**src/rtl/tlp_hdr_serializer_if.sv**
```systemverilog
// Request, payload and transmit stream signals of the TLP header serializer.
// slave = serializer side, master = upstream/sink environment side.
interface tlp_hdr_serializer_if;
  logic        hdr_valid;
  logic        hdr_ready;
  logic [2:0]  tlp_fmt;
  logic [4:0]  tlp_type;
  logic [2:0]  tlp_TC;
  logic        tlp_TD;
  logic        tlp_EP;
  logic [1:0]  tlp_Attr;
  logic [9:0]  tlp_length;
  logic [15:0] requester_id;
  logic [7:0]  tag;
  logic [3:0]  first_be;
  logic [3:0]  last_be;
  logic [63:0] addr;
  logic        pl_valid;
  logic        pl_ready;
  logic [31:0] pl_data;
  logic        tx_valid;
  logic        tx_ready;
  logic [31:0] tx_data;
  logic        tx_sop;
  logic        tx_eop;

  modport slave (
    input  hdr_valid, tlp_fmt, tlp_type, tlp_TC, tlp_TD, tlp_EP, tlp_Attr,
           tlp_length, requester_id, tag, first_be, last_be, addr,
           pl_valid, pl_data, tx_ready,
    output hdr_ready, pl_ready, tx_valid, tx_data, tx_sop, tx_eop
  );

  modport master (
    output hdr_valid, tlp_fmt, tlp_type, tlp_TC, tlp_TD, tlp_EP, tlp_Attr,
           tlp_length, requester_id, tag, first_be, last_be, addr,
           pl_valid, pl_data, tx_ready,
    input  hdr_ready, pl_ready, tx_valid, tx_data, tx_sop, tx_eop
  );
endinterface

```
**src/rtl/tlp_hdr_serializer.sv**
```systemverilog
// Packs a decoded TLP request into a 3DW/4DW header and streams it plus payload.
// Define TLP_ECRC_EN to append a CRC-32 digest DW to TLPs with TD=1.
//   state     | meaning
//   S_IDLE    | ready for a request; prefix formats rejected with fmt_err
//   S_HDR     | emitting registered header DWs, idx_q selects the DW
//   S_PAYLOAD | pl_* passed straight through to tx_*, cnt_q DWs left
//   S_DIGEST  | emitting the inverted ECRC (TLP_ECRC_EN builds only)
module tlp_hdr_serializer #(
  parameter int CNT_W = 16
) (
  input  logic                 clk,
  input  logic                 rst,
  tlp_hdr_serializer_if.slave  bus,
  output logic                 fmt_err,
  output logic [CNT_W-1:0]     pkt_cnt
);

  typedef enum logic [1:0] {
    S_IDLE    = 2'd0,
    S_HDR     = 2'd1,
    S_PAYLOAD = 2'd2
`ifdef TLP_ECRC_EN
    , S_DIGEST = 2'd3
`endif
  } state_t;

  state_t            state_q, state_d;
  logic              init_q, init_d;
  logic [1:0]        idx_q, idx_d;
  logic              four_q, four_d;
  logic              wr_q, wr_d;
  logic [31:0]       dw1_q, dw1_d;
  logic [63:2]       addr_q, addr_d;
  logic [10:0]       cnt_q, cnt_d;
  logic [31:0]       data_q, data_d;
  logic              fmt_err_q, fmt_err_d;
  logic [CNT_W-1:0]  pkt_cnt_q, pkt_cnt_d;

  logic              hs_in, tx_hs, last_hdr, td_in;
  logic [31:0]       dw0_in, hdr_next;

`ifdef TLP_ECRC_EN
  logic              td_q, td_d;
  logic [31:0]       crc_q, crc_d, crc_upd;

  function automatic logic [31:0] crc32_dw(input logic [31:0] crc, input logic [31:0] d);
    logic [31:0] c;
    c = crc;
    for (int i = 31; i >= 0; i--) begin
      if (c[31] ^ d[i]) c = {c[30:0], 1'b0} ^ 32'h04C1_1DB7;
      else              c = {c[30:0], 1'b0};
    end
    return c;
  endfunction

  assign td_in   = bus.tlp_TD;
  assign crc_upd = crc32_dw(crc_q, bus.tx_data);
`else
  logic unused_td;
  assign td_in     = 1'b0;
  assign unused_td = bus.tlp_TD;
`endif

  logic unused_addr;
  assign unused_addr = ^bus.addr[1:0];

  assign hs_in    = bus.hdr_valid && bus.hdr_ready;
  assign tx_hs    = bus.tx_valid && bus.tx_ready;
  assign last_hdr = (idx_q == (four_q ? 2'd3 : 2'd2));
  assign dw0_in   = {bus.tlp_fmt, bus.tlp_type, 1'b0, bus.tlp_TC, 4'b0, td_in,
                     bus.tlp_EP, bus.tlp_Attr, 2'b0, bus.tlp_length};

  always_comb begin
    hdr_next = {addr_q[31:2], 2'b00};
    case (idx_q)
      2'd0:    hdr_next = dw1_q;
      2'd1:    hdr_next = four_q ? addr_q[63:32] : {addr_q[31:2], 2'b00};
      default: hdr_next = {addr_q[31:2], 2'b00};
    endcase
  end

  always_ff @(posedge clk or negedge rst) begin
    if (!rst) begin
      state_q   <= S_IDLE;
      init_q    <= 1'b0;
      idx_q     <= '0;
      four_q    <= 1'b0;
      wr_q      <= 1'b0;
      dw1_q     <= '0;
      addr_q    <= '0;
      cnt_q     <= '0;
      data_q    <= '0;
      fmt_err_q <= 1'b0;
      pkt_cnt_q <= '0;
`ifdef TLP_ECRC_EN
      td_q      <= 1'b0;
      crc_q     <= '1;
`endif
    end else begin
      state_q   <= state_d;
      init_q    <= init_d;
      idx_q     <= idx_d;
      four_q    <= four_d;
      wr_q      <= wr_d;
      dw1_q     <= dw1_d;
      addr_q    <= addr_d;
      cnt_q     <= cnt_d;
      data_q    <= data_d;
      fmt_err_q <= fmt_err_d;
      pkt_cnt_q <= pkt_cnt_d;
`ifdef TLP_ECRC_EN
      td_q      <= td_d;
      crc_q     <= crc_d;
`endif
    end
  end

  always_comb begin
    state_d   = state_q;
    init_d    = 1'b1;
    idx_d     = idx_q;
    four_d    = four_q;
    wr_d      = wr_q;
    dw1_d     = dw1_q;
    addr_d    = addr_q;
    cnt_d     = cnt_q;
    data_d    = data_q;
    fmt_err_d = 1'b0;
    pkt_cnt_d = (tx_hs && bus.tx_eop) ? pkt_cnt_q + CNT_W'(1) : pkt_cnt_q;
`ifdef TLP_ECRC_EN
    td_d      = td_q;
    crc_d     = crc_q;
`endif
    case (state_q)
      S_IDLE: begin
        if (hs_in) begin
          if (bus.tlp_fmt[2]) begin
            fmt_err_d = 1'b1;
          end else begin
            state_d = S_HDR;
            idx_d   = 2'd0;
            four_d  = bus.tlp_fmt[0];
            wr_d    = bus.tlp_fmt[1];
            dw1_d   = {bus.requester_id, bus.tag, bus.last_be, bus.first_be};
            addr_d  = bus.addr[63:2];
            // length 0 encodes 1024 DWs
            cnt_d   = {(bus.tlp_length == 10'd0), bus.tlp_length};
            data_d  = dw0_in;
`ifdef TLP_ECRC_EN
            td_d    = bus.tlp_TD;
            crc_d   = '1;
`endif
          end
        end
      end
      S_HDR: begin
        if (tx_hs) begin
`ifdef TLP_ECRC_EN
          crc_d = crc_upd;
`endif
          if (!last_hdr) begin
            idx_d  = idx_q + 2'd1;
            data_d = hdr_next;
          end else if (wr_q) begin
            state_d = S_PAYLOAD;
`ifdef TLP_ECRC_EN
          end else if (td_q) begin
            state_d = S_DIGEST;
            data_d  = ~crc_upd;
`endif
          end else begin
            state_d = S_IDLE;
          end
        end
      end
      S_PAYLOAD: begin
        if (tx_hs) begin
          cnt_d = cnt_q - 11'd1;
`ifdef TLP_ECRC_EN
          crc_d = crc_upd;
`endif
          if (cnt_q == 11'd1) begin
`ifdef TLP_ECRC_EN
            if (td_q) begin
              state_d = S_DIGEST;
              data_d  = ~crc_upd;
            end else begin
              state_d = S_IDLE;
            end
`else
            state_d = S_IDLE;
`endif
          end
        end
      end
`ifdef TLP_ECRC_EN
      S_DIGEST: begin
        if (tx_hs) state_d = S_IDLE;
      end
`endif
      default: state_d = S_IDLE;
    endcase
  end

  always_comb begin
    bus.hdr_ready = init_q && (state_q == S_IDLE);
    bus.tx_valid  = 1'b0;
    bus.tx_data   = '0;
    bus.tx_sop    = 1'b0;
    bus.tx_eop    = 1'b0;
    bus.pl_ready  = 1'b0;
    case (state_q)
      S_HDR: begin
        bus.tx_valid = 1'b1;
        bus.tx_data  = data_q;
        bus.tx_sop   = (idx_q == 2'd0);
`ifdef TLP_ECRC_EN
        bus.tx_eop   = last_hdr && !wr_q && !td_q;
`else
        bus.tx_eop   = last_hdr && !wr_q;
`endif
      end
      S_PAYLOAD: begin
        bus.tx_valid = bus.pl_valid;
        bus.tx_data  = bus.pl_data;
        bus.pl_ready = bus.tx_ready;
`ifdef TLP_ECRC_EN
        bus.tx_eop   = (cnt_q == 11'd1) && !td_q;
`else
        bus.tx_eop   = (cnt_q == 11'd1);
`endif
      end
`ifdef TLP_ECRC_EN
      S_DIGEST: begin
        bus.tx_valid = 1'b1;
        bus.tx_data  = data_q;
        bus.tx_eop   = 1'b1;
      end
`endif
      default: ;
    endcase
  end

  assign fmt_err = fmt_err_q;
  assign pkt_cnt = pkt_cnt_q;

endmodule

```
**src/flat_wrapper.sv**
```systemverilog
// flat-port wrapper written by rule: the top's interface ports become plain ports
module tlp_hdr_serializer_flat 
#(
  parameter int CNT_W = 16
)
  (clk, rst, fmt_err, pkt_cnt, bus_hdr_valid, bus_tlp_fmt, bus_tlp_type, bus_tlp_TC, bus_tlp_TD, bus_tlp_EP, bus_tlp_Attr, bus_tlp_length, bus_requester_id, bus_tag, bus_first_be, bus_last_be, bus_addr, bus_pl_valid, bus_pl_data, bus_tx_ready, bus_hdr_ready, bus_pl_ready, bus_tx_valid, bus_tx_data, bus_tx_sop, bus_tx_eop);
  tlp_hdr_serializer_if bus_i ();
  input  logic clk;
  input  logic rst;
  output logic fmt_err;
  output logic [CNT_W-1:0] pkt_cnt;
  input wire logic [$bits(bus_i.hdr_valid)-1:0] bus_hdr_valid;
  input wire logic [$bits(bus_i.tlp_fmt)-1:0] bus_tlp_fmt;
  input wire logic [$bits(bus_i.tlp_type)-1:0] bus_tlp_type;
  input wire logic [$bits(bus_i.tlp_TC)-1:0] bus_tlp_TC;
  input wire logic [$bits(bus_i.tlp_TD)-1:0] bus_tlp_TD;
  input wire logic [$bits(bus_i.tlp_EP)-1:0] bus_tlp_EP;
  input wire logic [$bits(bus_i.tlp_Attr)-1:0] bus_tlp_Attr;
  input wire logic [$bits(bus_i.tlp_length)-1:0] bus_tlp_length;
  input wire logic [$bits(bus_i.requester_id)-1:0] bus_requester_id;
  input wire logic [$bits(bus_i.tag)-1:0] bus_tag;
  input wire logic [$bits(bus_i.first_be)-1:0] bus_first_be;
  input wire logic [$bits(bus_i.last_be)-1:0] bus_last_be;
  input wire logic [$bits(bus_i.addr)-1:0] bus_addr;
  input wire logic [$bits(bus_i.pl_valid)-1:0] bus_pl_valid;
  input wire logic [$bits(bus_i.pl_data)-1:0] bus_pl_data;
  input wire logic [$bits(bus_i.tx_ready)-1:0] bus_tx_ready;
  output wire logic [$bits(bus_i.hdr_ready)-1:0] bus_hdr_ready;
  output wire logic [$bits(bus_i.pl_ready)-1:0] bus_pl_ready;
  output wire logic [$bits(bus_i.tx_valid)-1:0] bus_tx_valid;
  output wire logic [$bits(bus_i.tx_data)-1:0] bus_tx_data;
  output wire logic [$bits(bus_i.tx_sop)-1:0] bus_tx_sop;
  output wire logic [$bits(bus_i.tx_eop)-1:0] bus_tx_eop;
  assign bus_i.hdr_valid = bus_hdr_valid;
  assign bus_i.tlp_fmt = bus_tlp_fmt;
  assign bus_i.tlp_type = bus_tlp_type;
  assign bus_i.tlp_TC = bus_tlp_TC;
  assign bus_i.tlp_TD = bus_tlp_TD;
  assign bus_i.tlp_EP = bus_tlp_EP;
  assign bus_i.tlp_Attr = bus_tlp_Attr;
  assign bus_i.tlp_length = bus_tlp_length;
  assign bus_i.requester_id = bus_requester_id;
  assign bus_i.tag = bus_tag;
  assign bus_i.first_be = bus_first_be;
  assign bus_i.last_be = bus_last_be;
  assign bus_i.addr = bus_addr;
  assign bus_i.pl_valid = bus_pl_valid;
  assign bus_i.pl_data = bus_pl_data;
  assign bus_i.tx_ready = bus_tx_ready;
  assign bus_hdr_ready = bus_i.hdr_ready;
  assign bus_pl_ready = bus_i.pl_ready;
  assign bus_tx_valid = bus_i.tx_valid;
  assign bus_tx_data = bus_i.tx_data;
  assign bus_tx_sop = bus_i.tx_sop;
  assign bus_tx_eop = bus_i.tx_eop;
  tlp_hdr_serializer #(.CNT_W(CNT_W)) u_core (.clk(clk), .rst(rst), .bus(bus_i), .fmt_err(fmt_err), .pkt_cnt(pkt_cnt));
endmodule
```
**config.mk**
```make
export PLATFORM = ihp-sg13g2
export DESIGN_NAME = tlp_hdr_serializer_flat
export DESIGN_NICKNAME = d
export VERILOG_FILES = /design/src/rtl/tlp_hdr_serializer_if.sv /design/src/rtl/tlp_hdr_serializer.sv /design/src/flat_wrapper.sv
export SDC_FILE = /design/constraint.sdc
export NUM_CORES = 1
export LEC_CHECK = 0
export BUFFER_PORTS_ARGS = -buffer_cell sg13g2_buf_4
export CORE_MARGIN = 20
export CORE_UTILIZATION = 54
export CTS_CLUSTER_SIZE = 6
export DETAILED_ROUTE_END_ITERATION = 7
export PLACE_DENSITY = 0.82
export SYNTH_ARGS = -nofsm -noshare
export SYNTH_HDL_FRONTEND = slang
export SYNTH_SLANG_ARGS = --single-unit
```
**constraint.sdc**
```tcl
create_clock -name clk -period 1.4 [get_ports clk]
set_input_delay 0.21 -clock clk [delete_from_list [all_inputs] [get_ports clk]]
set_output_delay 0.21 -clock clk [all_outputs]
set_load 0.005 [all_outputs]
```
Word-level counts from Yosys, hierarchy flattened
Cells that the tools add are included.
Widths: inputs -> output; s select.
{"block": "classes", "n_bitwise": 1, "muxes": 33, "order_cmp": 0, "multipliers": 0, "shift": 0, "n_reduce_logical": 15, "eq_ne": 12, "div_mod_pow": 0, "addsub": 3}
{"cell": "$pmux 32 s2", "count": 3}
{"cell": "$mux 32", "count": 5}
{"cell": "$mux 11", "count": 3}
{"cell": "$mux 2", "count": 11}
{"cell": "$pmux 11 s2", "count": 1}
{"cell": "$add 16x1->16 const B", "count": 1}
{"cell": "$eq 11x1->1 const B", "count": 1}
{"cell": "$sub 11x1->11 const B", "count": 1}
{"cell": "$logic_not 10->1", "count": 1}
{"cell": "$ne 2x1->1 const B", "count": 5}
{"cell": "$mux 1", "count": 6}
{"cell": "$pmux 2 s3", "count": 1}
{"cell": "$reduce_and 6->1", "count": 1}
{"cell": "$logic_and 1x1->1", "count": 5}
{"cell": "$reduce_and 5->1", "count": 1}
{"cell": "$eq 2x1->1 const B", "count": 2}
{"cell": "$logic_not 2->1", "count": 2}
{"cell": "$ne 2x2->1 const B", "count": 2}
{"cell": "$pmux 1 s2", "count": 2}
{"cell": "$pmux 2 s2", "count": 1}
{"cell": "$reduce_and 4->1", "count": 1}
{"cell": "$reduce_bool 2->1", "count": 2}
{"cell": "$reduce_and 3->1", "count": 1}
{"cell": "$add 2x1->2 const B", "count": 1}
{"cell": "4 further kinds", "count": 4}
{"block": "word_totals", "ff_bits": 161, "romBits": 0, "out_inout_bits": 54, "n_memories": 0, "ram_bits": 0, "elab_cells": 75, "latchBits": 0}

Logic depth before layout (Yosys ltp)
Gate-level depths: netlist of run 1.
{"block": "logic_depth", "word_depth": 5, "mapped_depth": 9, "ltp_nobuf": 6}

Worst setup path before layout of run 1
No wires, ideal clock.
{"block": "synth_path", "path_type": "register to register", "startpoint": "reg u_core.state_q[0]", "endpoint": "reg u_core.pkt_cnt_q[6] (netlist: u_core.pkt_cnt[6])", "t_arrival_ns": 1.064, "stages_incl_launch_ff": 10, "path_buffers": 4, "period_less_slack_ns": 1.193, "slack_ns": 0.207, "setup_time_ns": 0.129, "required_ns": 1.271, "cell_sequence": "dfrbpq_1 -> buf_16 -> nand2b_2 -> buf_8 -> o21ai_1 -> buf_4 -> nand3_1 -> buf_4 -> nor3_1 -> xnor2_1"}
{"block": "synth_between", "elab_chain_cells": 4}
{"element": "from (decl)", "line": "tlp_hdr_serializer.sv:27", "rtl": "state_t state_q, state_d;"}
{"element": "from (signal assigned)", "line": "tlp_hdr_serializer.sv:100", "rtl": "state_q <= state_d;"}
{"element": "$eq 2x2->1 / $eq 2x1->1 (equally long branches)", "line": "tlp_hdr_serializer.sv:212", "rtl": "case (state_q)"}
{"element": "$pmux 1 s2", "line": "tlp_hdr_serializer.sv:212"}
{"element": "$logic_and 1x1->1", "line": "tlp_hdr_serializer.sv:68", "rtl": "assign tx_hs = bus.tx_valid && bus.tx_ready;"}
{"element": "$logic_and 1x1->1 (*)", "line": "tlp_hdr_serializer.sv:129", "rtl": "pkt_cnt_d = (tx_hs && bus.tx_eop) ? pkt_cnt_q + CNT_W'(1) : pkt_cnt_q;"}
{"element": "to (signal assigned)", "line": "tlp_hdr_serializer.sv:110", "rtl": "pkt_cnt_q <= pkt_cnt_d;"}
{"element": "to (decl)", "line": "tlp_hdr_serializer.sv:37", "rtl": "logic [CNT_W-1:0] pkt_cnt_q, pkt_cnt_d;"}
Every way passes the cells marked *; elsewhere a longest branch is shown, timed or not.
A chain may end at the register's enable or synchronous reset.

Worst setup path in the final report of run 1
{"block": "layout_path", "startpoint": "reg u_core.state_q[0]", "endpoint": "out bus_tx_data[23]"}
{"block": "layout_between", "elab_chain_cells": 2}
{"element": "$eq 2x2->1 / $eq 2x1->1 (equally long branches)", "line": "tlp_hdr_serializer.sv:212"}
{"element": "$pmux 32 s2 (*)", "line": "tlp_hdr_serializer.sv:212"}
{"element": "to (decl)", "line": "flat_wrapper.sv:31", "rtl": "output wire logic [$bits(bus_i.tx_data)-1:0] bus_tx_data;"}
Marked as above.

==> run summary, run 1 <==
status: complete, but fails checks
failing checks: fanout limit
CTS tree: built
Final min period: 1.39 ns
Hold Crit Depth: 3
skew final: 0.00624 ns
Vias: 6809
first-pass GRT wire length: 50600 um
Worst-Margin Slew: 0.315 ns
hpwl dp: 25300 um
max-fanout violation count: 1
RD Place Congestion: 0.588
startpoint types: register
Final setup violation count: 0
P_leak: 559 nW
global route total overflow: 0
# rows: 42
Peak VDD IR: 16.8 mV
Routed Antenna Nets: 0
Initial DRC Count: 398
Final period util: 99.4%
min-delay src: bus_addr[31]
Rel. slew slack: 87.4%
htree depth: 5
mapped cell area: 14300 um^2
CTS Sinks: 161
Worst-Skew Late Latency: 0.37 ns
Yosys cell types: 35
layout cell share with drive strength beyond 1: 31.3%
Tot GR Track Use: 10.7%
CP endpoint kind: output pin
Sequential Power Share: 53.1%
Setup Crit Path Kind: register to output pin
count of buffers from port buffering: 208
Area Growth Syn to Fin: 39.2%
most frequent cells in the layout: buf_4, dfrbpq_1, buf_1, mux2_1, inv_1
Worst EP required: 1.19 ns
Post-Place Cells: 1010
crit-path max FO: 7
worst endpoint data arrival time: 1.18 ns
non-filler cells in the finished layout: 1109
r2r endpoint: u_core.data_q[10]
Multi-input gate area: 5400 um^2
Tapcells: 0
yosys warns: 1
Final Max Slew Viols: 0
Layout Nets: 1268
syn nets: 898
CTS max path bufs: 3
reg2reg start: u_core.state_q[1]
Hold EP: u_core.addr_q[31]
largest net degree at the start of global routing: 17
Comb pwr share: 6.4%
post-synthesis sequential area ratio: 55.0%
Initial Utilization: 55.5%
WHS: 0.0172 ns
Die H: 203 um
TritonRoute pass-1 iters: 5
Hold WC Path Type: input pin to register
final instance area: 20000 um^2
register area: 7910 um^2
Placeable Area: 25800 um^2
Max Clock Freq: 719 MHz
switching part of the total: 16.0%
Fill cells: 989
Syn Area/Cell: 19.4 um^2
FF-to-FF path depth: 8
Max Cap Viol: 0
DRT Wirelength: 33500 um
initial antenna violation count: 0
die area: 41200 um^2
final hold violation count: 0
Area after DPL: 17700 um^2
switching pwr: 0.00194 W
main flop type after synthesis: dfrbpq_1
Pwr Density: 607 nW/um^2
Int Power: 0.0102 W
Clock Power Share: 40.5%
Syn Inst Count: 740
Synth Register Bits: 161
reg2reg setup slack: 0.05 ns
n_diodes: 0
# IOs: 212
Num CTS Buffers: 49
Root Driver: buf_8
most common cell after layout, fill and taps aside: buf_4
average routed wire per standard cell: 30.2 um
RSZ-0062 raised after global routing: true
chip width: 203 um
DRC violations left: 0
Clk pin slew, worst setup/hold paths: 0.03 ns
Via density: 6.14
vias in the first global route: 7054
## synthesized netlist by cell type (3+ instances only)
cell / instances / area share, %
dfrbpq_1: 161 / 55
mux2_1: 95 / 12
inv_1: 76 / 2.9
a22oi_1: 55 / 4.2
a21oi_1: 46 / 2.9
o21ai_1: 46 / 2.9
buf_1: 32 / 1.6
a21o_1: 30 / 2.7
a221oi_1: 27 / 2.7
nand2_1: 22 / 1.1
buf_2: 20 / 1.3
nor2_1: 15 / 0.76
nand2b_1: 13 / 0.82
xnor2_1: 13 / 1.3
nand3_1: 12 / 0.76
nor3_1: 12 / 0.76
nand4_1: 9 / 0.68
and2_1: 6 / 0.38
buf_8: 6 / 0.99
nor2b_1: 6 / 0.38
buf_4: 5 / 0.51
nor4_2: 5 / 0.76
nor4_1: 4 / 0.30
or2_1: 4 / 0.25
xor2_1: 4 / 0.40
nor3_2: 3 / 0.34
## area by class of cell
cell class | count | area share (%)
tie cells | 1 | 0.0363
flip-flops and latches | 161 | 39.6
clock buffers | 49 | 7.53
inverters | 77 | 2.13
multi-input cells | 437 | 27.1
repair buffers | 383 | 23.6
clock inverters | 1 | 0.0273
## metrics by stage
stage                     setup slack (ns)  utilization (%)  power [W]  setup TNS, ns
after global placement             0.00578             68.5    0.00715              0
after floorplan                      0.207                -    0.00674              0
final                              0.00850             77.3     0.0121              0
after detailed placement           -0.0137             68.5    0.00718        -0.0631
after CTS                         -0.00447             76.3     0.0121       -0.00485
after global routing               -0.0777             77.3     0.0124          -1.68
## sequential cells by signal, summed over array words and instances, names as in the netlist
| name | count |
|---|---|
| u_core.four_q | 1 |
| u_core.addr_q | 62 |
| u_core.init_q | 1 |
| u_core.cnt_q | 11 |
| u_core.data_q | 32 |
| u_core.fmt_err | 1 |
| u_core.dw1_q | 32 |
| u_core.wr_q | 1 |
| u_core.idx_q | 2 |
| u_core.state_q | 2 |
| u_core.pkt_cnt | 16 |
## how the worst max path moves through the flow
stage | slack [ns] | from | end
2_1_floorplan | 0.21 | u_core.state_q[0] | u_core.pkt_cnt[6]
4_1_cts | -0.004 | u_core.state_q[0] | bus_tx_data[5]
5_1_grt | -0.08 | u_core.cnt_q[8] | bus_tx_eop
3_3_place_gp | 0.006 | bus_hdr_valid | u_core.dw1_q[20]
3_5_place_dp | -0.01 | bus_hdr_valid | u_core.addr_q[40]
6_report | 0.009 | u_core.state_q[0] | bus_tx_data[23]
## per-layer routing
layer | vias up | GRT usage [%] | routed length [um]
Metal1 | 3491 | - | -
Metal2 | 3137 | 26.8 | 17400
Metal3 | 178 | 17.0 | 15000
Metal4 | 3 | 0.138 | 1110
Metal5 | - | 0 | 27
## critical path, stage by stage (launching register included)
cell,delay [ns]
dfrbpq_2,0.20
nor2b_2,0.16
buf_8,0.12
buf_2,0.10
a22oi_1,0.08
inv_1,0.06
buf_4,0.10
## kinds of logic (layout without fill, tap and decap cells)
kind of cell    Yosys count  count (layout)  share of synthesized area [%]
flops                   161             161                           55.0
buf+inv                 141             510                           7.63
compound gates          205             205                           15.5
simple gates            120             120                           8.13
mux                      95              95                           12.0
other cells               1               1                         0.0506
xor+xnor                 17              17                           1.72
## repair_timing
item / CTS / global route
resized for setup: 42 / 30
pin swaps: 6 / 7
endpoints found under the hold margin: 8 / 2
setup buffers: 26 / 16
setup endpoints to repair: 36 / 110
hold buffers: 8 / 2
## power by group through the flow
stage                     clock (W)  sequential, W  combinational (W)
after floorplan                   0        0.00643           0.000313
after global placement            0        0.00646           0.000690
after detailed placement          0        0.00647           0.000708
after CTS                   0.00495        0.00643           0.000747
after global routing        0.00514        0.00644           0.000839
final                       0.00492        0.00644           0.000780
Power figures use the tool's default switching activity.
==> run 2, diff against run 1 <==
CAP_MARGIN = 30   (was unset)
MAX_ROUTING_LAYER = Metal4   (was unset)
==> run summary, run 2 (synthesis gave the netlist of run 1 again) <==
biggest regs: u_core.addr_q x62, u_core.data_q x32, u_core.dw1_q x32
worst path buffer plus inverter count: 4
most frequent cells in the layout: buf_4, dfrbpq_1, buf_1, mux2_1, inv_1
Pwr Density: 608 nW/um^2
final hold violation count: 0
pre-CTS WS: -0.0137 ns
FF-to-FF path depth: 8
CP endpoint kind: output pin
Worst-Margin Slew: 0.300 ns
crit-path cells: nor2b_2 > buf_8 > buf_2 > a22oi_1 > inv_1 > buf_4
largest net degree at the start of global routing: 17
Die H: 203 um
Area after DPL: 17700 um^2
Num CTS Buffers: 49
max-fanout violation count: 1
# rows: 42
Root Driver: buf_8
n_diodes: 0
chip width: 203 um
initial antenna violation count: 0
DRC violations left: 0
Reg with most FFs: u_core.addr_q
Setup WS post-layout: 0.00668 ns
Core Util, Final: 77.3%
status: complete, but fails checks
vias in the first global route: 7080
TritonRoute pass-1 iters: 5
Setup Crit Path Kind: register to output pin
Clk pin slew, worst setup/hold paths: 0.03 ns
count of buffers from port buffering: 208
Max Cap Viol: 0
Tapcells: 0
Final period util: 99.5%
Vias: 6794
failing checks: fanout limit
htree depth: 5
Peak VDD IR: 16.5 mV
Routed Antenna Nets: 0
hpwl dp: 25300 um
Initial Utilization: 55.5%
CTS tree: built
Placeable Area: 25800 um^2
RD Place Congestion: 0.737
Final setup violation count: 0
first-pass GRT wire length: 50800 um
Tot GR Track Use: 14.9%
CTS max path bufs: 3
layout cell share with drive strength beyond 1: 31.3%
Largest register FFs: 62
most common cell after layout, fill and taps aside: buf_4
Final Max Slew Viols: 0
Area Growth Syn to Fin: 39.2%
Worst EP required: 1.19 ns
Hold Crit Depth: 3
Rel. slew slack: 88.0%
Layout Nets: 1268
skew final: 0.00664 ns
max incr delay on CP: 0.20 ns
Final min period: 1.39 ns
DRT Wirelength: 33600 um
startpoint types: register
worst endpoint data arrival time: 1.18 ns
CP top delay family: buffers and inverters
Hold WC Path Type: input pin to register
Worst path depth: 6
average routed wire per standard cell: 30.3 um
crit-path max FO: 7
slowest CP cell: dfrbpq_2
setup tns final: 0 ns
Worst-Skew Late Latency: 0.37 ns
# IOs: 212
Initial DRC Count: 378
P_leak: 559 nW
RSZ-0062 raised after global routing: true
die area: 41200 um^2
Via density: 6.13
final instance area: 20000 um^2
global route total overflow: 0
CTS Sinks: 161
Max Clock Freq: 718 MHz
Fill cells: 986
## run 2: cell count changes in the layout (fill, tap and decap cells not counted)
cell and delta:
buf_1 -1, dlygate4sd3_1 +1, buf_2 +2, buf_4 -2
## run 2: cell type report
cell class | instances | area (um^2) | area share (%)
Clock inverter | 1 | 5.44 | 0.0273
Tie cell | 1 | 7.26 | 0.0364
Clock buffer | 49 | 1500 | 7.53
Inverter | 77 | 425 | 2.13
Sequential cell | 161 | 7910 | 39.6
Timing Repair Buffer | 383 | 4720 | 23.6
Multi-Input combinational cell | 437 | 5400 | 27.1
## run 2: worst reg2reg max path: cells and delay by family, from the launching register on
family	cells	stage delay (ns)
buffers and inverters	4	0.52
AO/OA/AOI/OAI	2	0.21
flip-flops	1	0.21
multiplexers	1	0.19
AND/OR/NAND/NOR	1	0.10
## run 2: power breakdown
part,total [W],switching (W),internal [W]
clock network,0.00492,0.00153,0.00339
logic,0.000780,0.000318,0.000462
registers,0.00644,0.0000904,0.00635
## run 2: final timing paths
path / slack [ns] / to / startpoint
setup / recovery: 0.007 / bus_tx_data[23] / u_core.state_q[0]
hold / removal: 0.02 / u_core.addr_q[31] / bus_addr[31]
setup reg to reg: 0.04 / u_core.data_q[10] / u_core.state_q[1]
hold reg to reg: 0.28 / u_core.pkt_cnt[15] / u_core.pkt_cnt[15]
max in group asynchronous: 0.81 / u_core.cnt_q[0] / rst
min in group asynchronous: 0.19 / u_core.dw1_q[4] / rst
## run 2: stage by stage
stage	power (W)	cells	hold WS, ns
final	0.0121	1109	0.0181
after global routing	0.0124	1109	0.000370
after CTS	0.0121	1094	0.0000696
after detailed placement	0.00718	1010	0.280
after global placement	0.00715	1010	0.283
after floorplan	0.00674	740	0.268
## run 2: what timing repair did
| item | CTS | global route |
|---|---|---|
| pin swaps | 6 | 7 |
| setup endpoints to repair | 36 | 109 |
| hold buffers | 8 | 3 |
| gates resized for setup | 42 | 28 |
| setup buffers | 26 | 15 |
| endpoints found under the hold margin | 8 | 3 |
## run 2: per-layer routing
| layer | routed length (um) | global-route usage, % | vias up |
|---|---|---|---|
| Metal1 | - | - | 3492 |
| Metal2 | 17500 | 26.9 | 3132 |
| Metal3 | 15100 | 17.0 | 170 |
| Metal4 | 1060 | 0.138 | 0 |
| Metal5 | 0 | - | - |
==> run 3, diff against run 2 <==
CORE_UTILIZATION = 57   (was 54)
PLACE_DENSITY = 0.86   (was 0.82)
clock period = 1.7 ns   (was 1.4 ns; I/O delays follow)
==> run summary, run 3 (synthesis gave the netlist of run 1 again) <==
status: complete, but fails checks
failing checks: fanout limit
largest net degree at the start of global routing: 17
Root Driver: buf_8
P_leak: 533 nW
Worst-Skew Late Latency: 0.37 ns
TritonRoute pass-1 iters: 4
min-delay src: bus_addr[18]
Peak VDD IR: 15.1 mV
FF-to-FF path depth: 7
hpwl dp: 25300 um
Num CTS Buffers: 49
CP endpoint kind: output pin
CTS max path bufs: 3
first-pass GRT wire length: 50300 um
Largest register FFs: 62
Critical Path Source: u_core.cnt_q[0]
Initial DRC Count: 452
reg2reg setup slack: 0.13 ns
count of buffers from port buffering: 208
n_diodes: 0
Layout Nets: 1205
Clk pin slew, worst setup/hold paths: 0.02 ns
reg2reg start: u_core.state_q[1]
die area: 39500 um^2
final hold violation count: 0
max incr delay on CP: 0.25 ns
Worst-Margin Slew: 0.343 ns
most common cell after layout, fill and taps aside: buf_4
Reg with most FFs: u_core.addr_q
global route total overflow: 0
r2r endpoint: u_core.pkt_cnt[11]
Worst EP required: 1.44 ns
htree depth: 5
Area Growth Syn to Fin: 33.2%
Tapcells: 0
WHS: 0.0496 ns
Max Clock Freq: 612 MHz
Die H: 199 um
worst endpoint data arrival time: 1.38 ns
# IOs: 212
DRC violations left: 0
skew final: 0.00737 ns
chip width: 199 um
Routed Antenna Nets: 0
vias in the first global route: 6836
biggest regs: u_core.addr_q x62, u_core.data_q x32, u_core.dw1_q x32
Hold Crit Depth: 3
Setup WS post-layout: 0.0666 ns
Final Max Slew Viols: 0
Initial Utilization: 58.4%
Hold WC Path Type: input pin to register
initial antenna violation count: 0
pre-CTS WS: 0.165 ns
Via density: 6.33
average routed wire per standard cell: 31.6 um
Final period util: 96.1%
Final min period: 1.63 ns
Max Cap Viol: 0
Vias: 6626
slowest CP cell: dfrbpq_1
Placeable Area: 24500 um^2
crit-path cells: nor2b_2 > and4_1 > a21oi_2 > inv_2 > buf_4
RD Place Congestion: 0.743
Setup Crit Path Kind: register to output pin
layout cell share with drive strength beyond 1: 28.7%
# rows: 41
startpoint types: register
CTS Sinks: 161
DRT Wirelength: 33100 um
crit-path max FO: 7
CTS tree: built
Final setup violation count: 0
most frequent cells in the layout: buf_4, dfrbpq_1, mux2_1, buf_1, inv_1
Tot GR Track Use: 15.6%
Pwr Density: 519 nW/um^2
Rel. slew slack: 86.3%
Hold EP: u_core.addr_q[18]
max-fanout violation count: 1
==> run 3: what timing repair did <==
item                                    in CTS  in global routing
resized for setup                            8                 11
endpoints found under the setup margin      32                 32
setup buffers                                0                  2
hold endpoints to repair                     0                  0
pin swaps                                    0                  2
hold buffers                                 0                  0
==> run 3: worst max-delay path by stage <==
stage	end	slack [ns]
floorplan	u_core.pkt_cnt[6]	0.51
global placement	u_core.pkt_cnt[9]	0.24
detailed placement	u_core.pkt_cnt[11]	0.16
CTS	bus_tx_data[22]	0.005
global route	bus_tx_eop	-0.02
finish	bus_tx_eop	0.07
==> run 3: cell type report <==
| type | instances | area, um^2 |
|---|---|---|
| inverter | 77 | 421 |
| clock buffer | 49 | 1500 |
| timing repair buffer | 320 | 3890 |
| clock inverter | 1 | 5.44 |
| fill | 864 | 5440 |
| multi-input combinational | 437 | 5390 |
| sequential | 161 | 7890 |
| tie | 1 | 7.26 |
==> run 3: power breakdown <==
group	switching, W	internal [W]
combinational	0.000250	0.000344
clock	0.00125	0.00279
sequential	0.0000735	0.00522
total	0.00157	0.00835
==> run 3: metal layers <==
layer,vias up,routed length (um),GRT usage [%]
Metal5,-,0,-
Metal1,3369,-,-
Metal2,3084,17400,28.4
Metal4,0,1130,0.295
Metal3,173,14500,17.4
==> run 3: worst max-delay path: cells and delay by family, from the launching register on <==
kind	cells	cell delay [ns]
simple gates	2	0.37
buf+inv	2	0.24
compound gates	1	0.16
flops	1	0.25
==> run 3: stage by stage <==
step                area [um^2]  std cells  TNS (ns)  total power [W]  util, %
global route              19100       1046   -0.0176           0.0102     77.8
floorplan                 14300        740         0          0.00555        -
detailed placement        17500        994         0          0.00590     71.4
finish                    19100       1046         0          0.00993     77.8
global placement          17500        994         0          0.00589     71.4
CTS                       19000       1044         0          0.00993     77.6
